File: src/rtl/pipeline_pkg.sv
// Shared pipeline types: forwarding selects, hazard controller states, x0 constant.
package pipeline_pkg;

  localparam int unsigned REG_X0 = 0;

  typedef enum logic [1:0] {
    FWD_RF  = 2'b00,
    FWD_MEM = 2'b01,
    FWD_WB  = 2'b10
  } fwd_sel_t;

  typedef enum logic [1:0] {
    RUN    = 2'b00,
    STALL  = 2'b01,
    FREEZE = 2'b10
  } hz_state_t;

endpackage

File: src/rtl/hazard_scoreboard.sv
// Per-register in-flight writer counters; pending is combinational, with same-cycle WB retire netted out.
// Counters update on the clock edge when updEn is set and saturate at both ends.
module hazard_scoreboard
  import pipeline_pkg::*;
#(
  parameter int REG_AW = 5,
  parameter int SB_CW  = 2
) (
  input  logic              clk,
  input  logic              rst,
  input  logic              updEn,
  input  logic              issueVld,
  input  logic [REG_AW-1:0] issueRd,
  input  logic              retireVld,
  input  logic [REG_AW-1:0] retireRd,
  input  logic [REG_AW-1:0] rs1,
  input  logic [REG_AW-1:0] rs2,
  output logic              rs1Pend,
  output logic              rs2Pend
);

  localparam int NREG = 2 ** REG_AW;
  localparam logic [SB_CW-1:0] CNT_MAX = '1;

  logic [SB_CW-1:0] cnt [NREG];
  logic             ret1Hit;
  logic             ret2Hit;

  always_ff @(posedge clk) begin
    if (!rst) begin
      for (int r = 0; r < NREG; r++) cnt[r] <= '0;
    end else if (updEn) begin
      for (int r = 0; r < NREG; r++) begin
        // Issue and retire on the same register cancel out
        if (issueVld && issueRd == REG_AW'(r) && !(retireVld && retireRd == REG_AW'(r))) begin
          if (cnt[r] != CNT_MAX) cnt[r] <= cnt[r] + 1'b1;
        end else if (retireVld && retireRd == REG_AW'(r) && !(issueVld && issueRd == REG_AW'(r))) begin
          if (cnt[r] != '0) cnt[r] <= cnt[r] - 1'b1;
        end
      end
    end
  end

  assign ret1Hit = retireVld && (retireRd == rs1);
  assign ret2Hit = retireVld && (retireRd == rs2);
  assign rs1Pend = cnt[rs1] > SB_CW'(ret1Hit);
  assign rs2Pend = cnt[rs2] > SB_CW'(ret2Hit);

endmodule

File: src/rtl/hazard_ctrl.sv
// Hazard controller: priority reset > freeze > redirect > stall > run; enables are combinational, fwd_a/fwd_b registered (1 cycle).
// Build option HAZARD_FORWARDING_EN selects EXE bypass with load-use stalls; otherwise a scoreboard interlock is used.
module hazard_ctrl
  import pipeline_pkg::*;
#(
  parameter int REG_AW = 5,
  parameter int SB_CW  = 2
) (
  input  logic              clk,
  input  logic              rst,
  input  logic [REG_AW-1:0] id_rs1,
  input  logic [REG_AW-1:0] id_rs2,
  input  logic              id_rs1_use,
  input  logic              id_rs2_use,
  input  logic [REG_AW-1:0] id_rd,
  input  logic              id_reg_we,
  input  logic [REG_AW-1:0] exe_rd,
  input  logic              exe_reg_we,
  input  logic              exe_is_load,
  input  logic [REG_AW-1:0] mem_rd,
  input  logic              mem_reg_we,
  input  logic [REG_AW-1:0] wb_rd,
  input  logic              wb_reg_we,
  input  logic              br_taken,
  input  logic              dmem_busy,
  output logic              pc_we,
  output logic              if_id_we,
  output logic              if_id_flush,
  output logic              id_exe_flush,
  output logic              pipe_hold,
  output logic [1:0]        fwd_a,
  output logic [1:0]        fwd_b
);

  localparam logic [REG_AW-1:0] X0 = REG_AW'(REG_X0);

  hz_state_t state;
  hz_state_t stateNxt;
  logic      rs1Live;
  logic      rs2Live;
  logic      dataHaz;
  logic      unusedOk;

  assign rs1Live = id_rs1_use && (id_rs1 != X0);
  assign rs2Live = id_rs2_use && (id_rs2 != X0);

`ifdef HAZARD_FORWARDING_EN
  fwd_sel_t fwdA;
  fwd_sel_t fwdB;
  logic     exeLoadHit;

  function automatic fwd_sel_t selFor(input logic [REG_AW-1:0] rs, input logic live);
    fwd_sel_t sel;
    sel = FWD_RF;
    if (live && exe_reg_we && exe_rd == rs && !exe_is_load) sel = FWD_MEM;
    else if (live && mem_reg_we && mem_rd == rs) sel = FWD_WB;
    return sel;
  endfunction

  assign exeLoadHit = exe_reg_we && exe_is_load && (exe_rd != X0);
  assign dataHaz    = exeLoadHit && ((rs1Live && exe_rd == id_rs1) || (rs2Live && exe_rd == id_rs2));

  always_ff @(posedge clk) begin
    if (!rst) begin
      fwdA <= FWD_RF;
      fwdB <= FWD_RF;
    end else if (dmem_busy) begin
      fwdA <= fwdA;
      fwdB <= fwdB;
    end else if (br_taken || dataHaz) begin
      fwdA <= FWD_RF;
      fwdB <= FWD_RF;
    end else begin
      fwdA <= selFor(id_rs1, rs1Live);
      fwdB <= selFor(id_rs2, rs2Live);
    end
  end

  assign fwd_a    = fwdA;
  assign fwd_b    = fwdB;
  assign unusedOk = ^{id_rd, id_reg_we, wb_rd, wb_reg_we, state, {SB_CW{1'b0}}};
`else
  logic rs1Pend;
  logic rs2Pend;
  logic issueVld;
  logic retireVld;

  // An instruction leaves ID only in a plain RUN cycle
  assign issueVld  = rst && !dmem_busy && !br_taken && !dataHaz && id_reg_we && (id_rd != X0);
  assign retireVld = wb_reg_we && (wb_rd != X0);
  assign dataHaz   = (rs1Live && rs1Pend) || (rs2Live && rs2Pend);

  hazard_scoreboard #(
    .REG_AW(REG_AW),
    .SB_CW (SB_CW)
  ) u_sb (
    .clk      (clk),
    .rst      (rst),
    .updEn    (!dmem_busy),
    .issueVld (issueVld),
    .issueRd  (id_rd),
    .retireVld(retireVld),
    .retireRd (wb_rd),
    .rs1      (id_rs1),
    .rs2      (id_rs2),
    .rs1Pend  (rs1Pend),
    .rs2Pend  (rs2Pend)
  );

  assign fwd_a    = FWD_RF;
  assign fwd_b    = FWD_RF;
  assign unusedOk = ^{exe_rd, exe_reg_we, exe_is_load, mem_rd, mem_reg_we, state};
`endif

  always_ff @(posedge clk) begin
    if (!rst) state <= RUN;
    else      state <= stateNxt;
  end

  always_comb begin
    stateNxt     = RUN;
    pc_we        = 1'b1;
    if_id_we     = 1'b1;
    if_id_flush  = 1'b0;
    id_exe_flush = 1'b0;
    pipe_hold    = 1'b0;
    if (!rst) begin
      pc_we        = 1'b0;
      if_id_we     = 1'b0;
      if_id_flush  = 1'b1;
      id_exe_flush = 1'b1;
    end else if (dmem_busy) begin
      stateNxt  = FREEZE;
      pc_we     = 1'b0;
      if_id_we  = 1'b0;
      pipe_hold = 1'b1;
    end else if (br_taken) begin
      // The ID instruction is killed, so any hazard it had is moot
      if_id_flush  = 1'b1;
      id_exe_flush = 1'b1;
    end else if (dataHaz) begin
      stateNxt     = STALL;
      pc_we        = 1'b0;
      if_id_we     = 1'b0;
      id_exe_flush = 1'b1;
    end
  end

endmodule

File: config.mk
export PLATFORM = asap7
export DESIGN_NAME = hazard_ctrl
export DESIGN_NICKNAME = d
export VERILOG_FILES = /design/src/rtl/pipeline_pkg.sv /design/src/rtl/hazard_scoreboard.sv /design/src/rtl/hazard_ctrl.sv
export SDC_FILE = /design/constraint.sdc
export NUM_CORES = 1
export LEC_CHECK = 0
export BUFFER_PORTS_ARGS = -buffer_cell BUFx2_ASAP7_75t_R
export CAP_MARGIN = 20
export CELL_PAD_IN_SITES_DETAIL_PLACEMENT = 1
export CELL_PAD_IN_SITES_GLOBAL_PLACEMENT = 2
export CORE_ASPECT_RATIO = 0.9
export CORE_MARGIN = 1.2
export CORE_UTILIZATION = 36
export CORNER = BC
export CTS_BUF_LIST = BUFx4_ASAP7_75t_R BUFx8_ASAP7_75t_R
export CTS_CLUSTER_DIAMETER = 40
export DETAILED_ROUTE_END_ITERATION = 6
export GPL_TIMING_DRIVEN = 0
export PLACE_DENSITY_LB_ADDON = 0.1
export SLEW_MARGIN = 15
export SYNTH_ARGS = -nofsm -noshare
export SYNTH_HDL_FRONTEND = slang
export SYNTH_SLANG_ARGS = --single-unit
File: constraint.sdc
# times in ps, capacitances in fF
create_clock -name clk -period 308 [get_ports clk]
set_input_delay 61.6 -clock clk [delete_from_list [all_inputs] [get_ports clk]]
set_output_delay 61.6 -clock clk [all_outputs]
set_load 2 [all_outputs]
==> Word level (Yosys, flattened, before mapping) <==
Memory sizes are Yosys's and may differ from the RTL's.
Cells that the tools add are included.
{ "totals": {"memories": 1, "ram_bits": 64, "wordCells": 903, "register_bits": 0, "in_bits": 41} }
{ "op_classes": {"n_lt_le_gt_ge": 2, "n_reduce_logical": 246, "eq_ne": 96, "muxes": 430, "bitwise": 64, "addsub": 64} }
{ "mem_list": {"columns": ["name", "words", "width", "read_ports", "rd_ports_with_merged_regs", "wr", "line_no", "source"], "rows": [
  ["u_sb.cnt", 32, 2, 34, 0, 32, "hazard_scoreboard.sv:25", "logic [SB_CW-1:0] cnt [NREG];"]
]} }
{ "op_table": {"columns": ["operator", "count"], "rows": [
  ["1-bit two-way mux", 366],
  ["5-bit == test (second input constant)", 32],
  ["1-bit logical AND", 140],
  ["2-bit two-way mux", 64],
  ["5-bit by 4-bit == test with 1-bit output (second input constant)", 16],
  ["1-bit zero test", 67],
  ["2-bit by 1-bit adder with 2-bit output (second input constant)", 32],
  ["2-bit != test (second input constant)", 32],
  ["1-bit OR", 64],
  ["2-bit nonzero test", 32],
  ["2-bit by 1-bit subtractor with 2-bit output (second input constant)", 32],
  ["5-bit by 3-bit == test with 1-bit output (second input constant)", 8],
  ["5-bit by 2-bit == test with 1-bit output (second input constant)", 4],
  ["5-bit nonzero test", 4],
  ["5-bit by 1-bit == test with 1-bit output (second input constant)", 2],
  ["5-bit == test", 2],
  ["5-bit zero test", 2],
  ["2-bit by 1-bit greater-than comparator with 1-bit output", 2],
  ["1-bit logical OR", 1]
]} }

==> Logic depth before layout (Yosys ltp) <==
{ "logic_depth": {"word_depth": 19, "ltp_mapped": 14, "mapped_depth_nobuf": 10} }

==> Cells and area by module <==
Synthesis repeated with hierarchy kept, for this count alone.
{ "hier_totals": {"cells_unflattened": 841, "area_unflattened_um2": 93.691} }
{ "by_module_without_submodules": {"columns": ["mod", "area_per_inst_um2", "seq_area_each_um2", "n_inst", "cells_each"], "rows": [
  ["hazard_scoreboard", 91.533, 18.662, 1, 819],
  ["hazard_ctrl", 2.158, 0.000, 1, 22]
]} }

==> Worst setup path after synthesis <==
No wires, ideal clock.
{ "synth_path": {"kind": "input -> output", "start": "in id_rs1[1]", "end": "out pc_we", "path_buffers": 4, "required_time_ps": 246.4, "setup_slack_ps": -26.6, "t_arrival_ps": 273.0, "stages": 12, "cell_sequence": "BUFx4f -> BUFx6f -> NAND2x1 -> OA21x2 -> AOI211x1 -> OA33x2 -> AO221x1 -> OA21x2 -> AND2x4 -> BUFx3 -> OA21x2 -> BUFx2"} }
{ "synth_between": {"elab_chain_cells": 9, "elab_cells_between_ends": 12, "cone_classes": "order compare: 1; eq/ne: 1; mux: 4; reduce/logical: 5; memory: 1"} }
{ "synth_lines": {"columns": ["item", "line_no", "source"], "rows": [
  ["start: declaration", "hazard_ctrl.sv:11", "input logic [REG_AW-1:0] id_rs1,"],
  ["parallel branches: the longest is 3 deep, another holds memory 32 x 2 bit", null, null],
  ["1-bit logical AND (*)", "hazard_ctrl.sv:91", "assign dataHaz = (rs1Live && rs1Pend) || (rs2Live && rs2Pend);"],
  ["1-bit logical OR (*)", "hazard_ctrl.sv:91", null],
  ["1-bit two-way mux (*) (4 in a row)", null, null],
  ["end: declaration", "hazard_ctrl.sv:26", "output logic pc_we,"]
]} }
Mark *: on every way between the ends.

==> run_results.csv <==
group,metric,value,unit
power_and_ir_drop,vdd_ir_drop_max,2100,uV
clock_network,cts.path.max_buffers,2,
route,finalWirelength,3.80,mm
status,violations,"negative setup slack",
placed_design,port_buffers,17,
timing,tightestPinTransition,69.2,ps
cells_and_area,layout-drive-gt1-share,40.3,%
power_and_ir_drop,netSwitchingPower,0.308,mW
clock_network,tritoncts,"done",
timing,fin_hold_ws,48.1,ps
critical_path,arrival,285,ps
floorplan,core,277,um^2
cells_and_area,finish.utilization,40.6,%
critical_path,end_kind,"output pin",
route,ant_nets,0,
cells_and_area,syn_to_final_growth,9.98,%
critical_path,reg2reg_to,"u_sb.cnt[7][1]$_SDFFCE_PN0P_",
global_route,grt_util_all_layers,11.9,%
yosys,syn_area,102,um^2
timing,post-route-min-period,347,ps
yosys,synth_seq_cells,62,
cells_and_area,fill_cells,1894,
placed_design,place_worst_setup_slack,-65.5,ps
clock_network,ctsHoldBuffers,0,
power_and_ir_drop,swShare,37.0,%
timing,setup_ws,-38.8,ps
route,drtIter0Drc,216,
yosys,ys.flop_type,"DFFHQNx1",
clock_network,cts_root_buffer,"BUFx4",
cells_and_area,largest_reg_flops,62,
timing,rsz0062_at_grt,"true",
timing,fmax,2.88,GHz
timing,hold_viol,0,
timing,fin_skew,4.18,ps
yosys,avgSynthCellArea,0.110,um^2
yosys,synth_async_sr_flop_share,0,%
clock_network,cts.clk_slew.worst_paths,18,ps
power_and_ir_drop,p_clk_share,26.5,%
floorplan,io_pins,50,
yosys,synthCells,933,
timing,min_period_over_period,113,%
yosys,ys_seq_area_share,17.7,%
floorplan,dieArea,371,um^2
critical_path,startpoint,"u_sb.cnt[31][1]$_SDFFCE_PN0P_",
critical_path,cp.required,246,ps
clock_network,h-tree-depth,3,
cells_and_area,largest-register,"u_sb.cnt",
floorplan,die_x,20.2,um
flow_run,drv_cap,0,
timing,setup_violations,28,
cells_and_area,final_nets,1025,
placed_design,hpwlAfterDp,2.86,mm
global_route,grt_max_degree,12,
clock_network,numCtsBuffers,9,
critical_path,worstReg2RegStart,"u_sb.cnt[30][0]$_SDFFCE_PN0P_",
clock_network,clock_sinks,62,
cells_and_area,reg_top3,"u_sb.cnt: 62 flops",
critical_path,path_class,"register to output pin",
critical_path,reg2reg_slack,-15,ps
critical_path,crit_fanout,5,
timing,relSlewSlack,78.4,%
clock_network,clk_latency,50,ps
route,vias_per_cell,8.68,
global_route,grt_pass1_vias,8281,
critical_path,ff2ff_path_depth,14,
placed_design,globalplace.congestion,0.620,
power_and_ir_drop,combPwrFrac,36.0,%
global_route,grt-ovfl-total,0,
timing,drv_slew,0,
power_and_ir_drop,cellPowerDensity,7410,nW/um^2
status,outcome,"finished, violations left",
floorplan,die_h,18.4,um
yosys,yosysWarnings,1,
critical_path,crit_end,"pc_we",
critical_path,critPathLaunchType,"register",
global_route,grt_pass1_wl,5.30,mm
yosys,yosysUniqueCellTypes,43,
route,wl_per_cell,3.44,um
worst_hold_path,hold_class,"register to register",
power_and_ir_drop,p_leak,78.2,nW
route,drcViolationCount,0,
power_and_ir_drop,seq_power_share,37.5,%
floorplan,start_util,36.9,%
floorplan,num_rows,58,
route,drtPass1Iterations,5,
power_and_ir_drop,power.internal,0.526,mW
route,vias,9590,
cells_and_area,n_antenna_cell,0,
[cells in the final DEF, fill, tap and decap left out, types with 3 or more instances in the layout]
cell / Yosys / final
AO32x1: 10 / 10
NOR3x1: 5 / 5
AOI211x1: 18 / 18
INVx1: 88 / 79
AOI221x1: 7 / 7
INVx2: 2 / 13
AND3x2: 0 / 4
BUFx3: 10 / 34
NAND2x1: 105 / 104
BUFx12f: 2 / 10
AND2x2: 74 / 74
AO21x1: 67 / 64
AO21x2: 0 / 3
NOR2x1: 21 / 20
DFFHQNx1: 62 / 53
OR3x1: 47 / 47
BUFx6f: 10 / 11
BUFx4: 0 / 10
OA211x2: 72 / 72
OA21x2: 60 / 60
AO22x1: 3 / 3
OR4x1: 34 / 34
AND4x1: 32 / 25
AO221x1: 9 / 9
TIELOx1: 1 / 4
AOI21x1: 25 / 25
AND4x2: 0 / 7
OR2x2: 4 / 4
BUFx2: 56 / 60
OAI21x1: 30 / 30
OR5x1: 9 / 9
XNOR2x2: 10 / 10
DFFHQNx2: 0 / 9
AND3x1: 37 / 33
NAND3x1: 7 / 7
[cell families after synthesis]
group,count (synthesis),synth area share [%]
compound gates,311,35.2
buf+inv,170,10.8
flops,62,17.7
other cells,1,0.0427
simple gates,379,34.7
xor+xnor,10,1.57
[metal layers]
metal / global-route usage [%] / vias up / wire, um
M1: - / 3456 / -
M2: 29.9 / 5483 / 1680
M3: 22.5 / 602 / 1720
M4: 3.53 / 47 / 343
M5: 1.73 / 2 / 53
M6: 0 / 0 / 0
M7: 0 / - / 0
[final cells by class]
type	count	area, um^2	share of cell area [%]
Tie cell	4	0.175	0.155
Buffer	77	8.19	7.28
Clock inverter	6	0.452	0.401
Clock buffer	10	1.02	0.906
Multi-Input combinational cell	700	73.5	65.3
Inverter	91	4.18	3.72
Sequential cell	62	18.2	16.2
Timing Repair Buffer	39	3.50	3.11
Tap cell	116	3.38	3.00
[power by group through the flow]
stage          clock [mW]  combinational (mW)  sequential, mW
6_report            0.221               0.300           0.313
2_1_floorplan           0               0.214           0.323
4_1_cts             0.224               0.275           0.313
5_1_grt             0.235               0.308           0.313
3_3_place_gp            0               0.268           0.324
3_5_place_dp            0               0.267           0.324
[stage by stage]
step	cell area [um^2]	cells	power [mW]	TNS, ps
after floorplan	103	936	0.537	-15.8
after global placement	108	1069	0.592	-2350
after detailed placement	108	1069	0.591	-2143
after CTS	111	1093	0.812	-358
after global routing	113	1105	0.855	-631
final	113	1105	0.834	-324
[Yosys cell counts (2+ instances only)]
| master | instances | area [um^2] |
|---|---|---|
| NAND2x1 | 105 | 9.19 |
| INVx1 | 88 | 3.85 |
| AND2x2 | 74 | 6.47 |
| OA211x2 | 72 | 8.40 |
| AO21x1 | 67 | 5.86 |
| DFFHQNx1 | 62 | 18.1 |
| OA21x2 | 60 | 6.12 |
| BUFx2 | 56 | 4.08 |
| OR3x1 | 47 | 4.11 |
| AND3x1 | 37 | 3.24 |
| OR4x1 | 34 | 3.47 |
| AND4x1 | 32 | 3.27 |
| OAI21x1 | 30 | 3.50 |
| AOI21x1 | 25 | 2.92 |
| NOR2x1 | 21 | 1.84 |
| AOI211x1 | 18 | 3.15 |
| AO32x1 | 10 | 1.17 |
| BUFx3 | 10 | 0.875 |
| BUFx6f | 10 | 1.46 |
| XNOR2x2 | 10 | 1.60 |
| AO221x1 | 9 | 1.31 |
| OR5x1 | 9 | 1.05 |
| AOI221x1 | 7 | 1.43 |
| NAND3x1 | 7 | 1.12 |
| NOR3x1 | 5 | 0.802 |
| OR2x2 | 4 | 0.350 |
| AO22x1 | 3 | 0.394 |
| AOI22x1 | 2 | 0.292 |
| BUFx12f | 2 | 0.525 |
| INVx2 | 2 | 0.117 |
| OA22x2 | 2 | 0.292 |
| OA31x2 | 2 | 0.437 |
[what timing repair did]
action	CTS	global route
pin swaps	7	25
resized for setup	40	24
setup buffers	9	10
gates cloned	0	3
setup endpoints to repair	6	39
[worst min path at each step]
| stage | from | endpoint | slack, ps | cells after the start |
|---|---|---|---|---|
| final | u_sb.cnt[20][1]$_SDFFCE_PN0P_ | u_sb.cnt[20][1]$_SDFFCE_PN0P_ | 48 | 2 |
| after global routing | u_sb.cnt[4][0]$_SDFFCE_PN0P_ | u_sb.cnt[4][0]$_SDFFCE_PN0P_ | 51 | 2 |
| after CTS | u_sb.cnt[2][0]$_SDFFCE_PN0P_ | u_sb.cnt[2][0]$_SDFFCE_PN0P_ | 47 | 2 |
| after detailed placement | u_sb.cnt[2][0]$_SDFFCE_PN0P_ | u_sb.cnt[2][0]$_SDFFCE_PN0P_ | 47 | 2 |
| after global placement | u_sb.cnt[20][1]$_SDFFCE_PN0P_ | u_sb.cnt[20][1]$_SDFFCE_PN0P_ | 45 | 2 |
| after floorplan | u_sb.cnt[2][0]$_SDFFCE_PN0P_ | u_sb.cnt[2][0]$_SDFFCE_PN0P_ | 42 | 2 |
[worst max-delay path, cell delays in order, from the launching register on]
cell	delay, ps
DFFHQNx2	56
AND2x2	23
AO21x1	16
AO21x1	16
OA33x2	24
AO221x1	22
OA21x2	16
AND2x4	17
OA21x2	18
BUFx3	13
BUFx6f	12
Note: power is estimated with default switching activity, not from simulation.
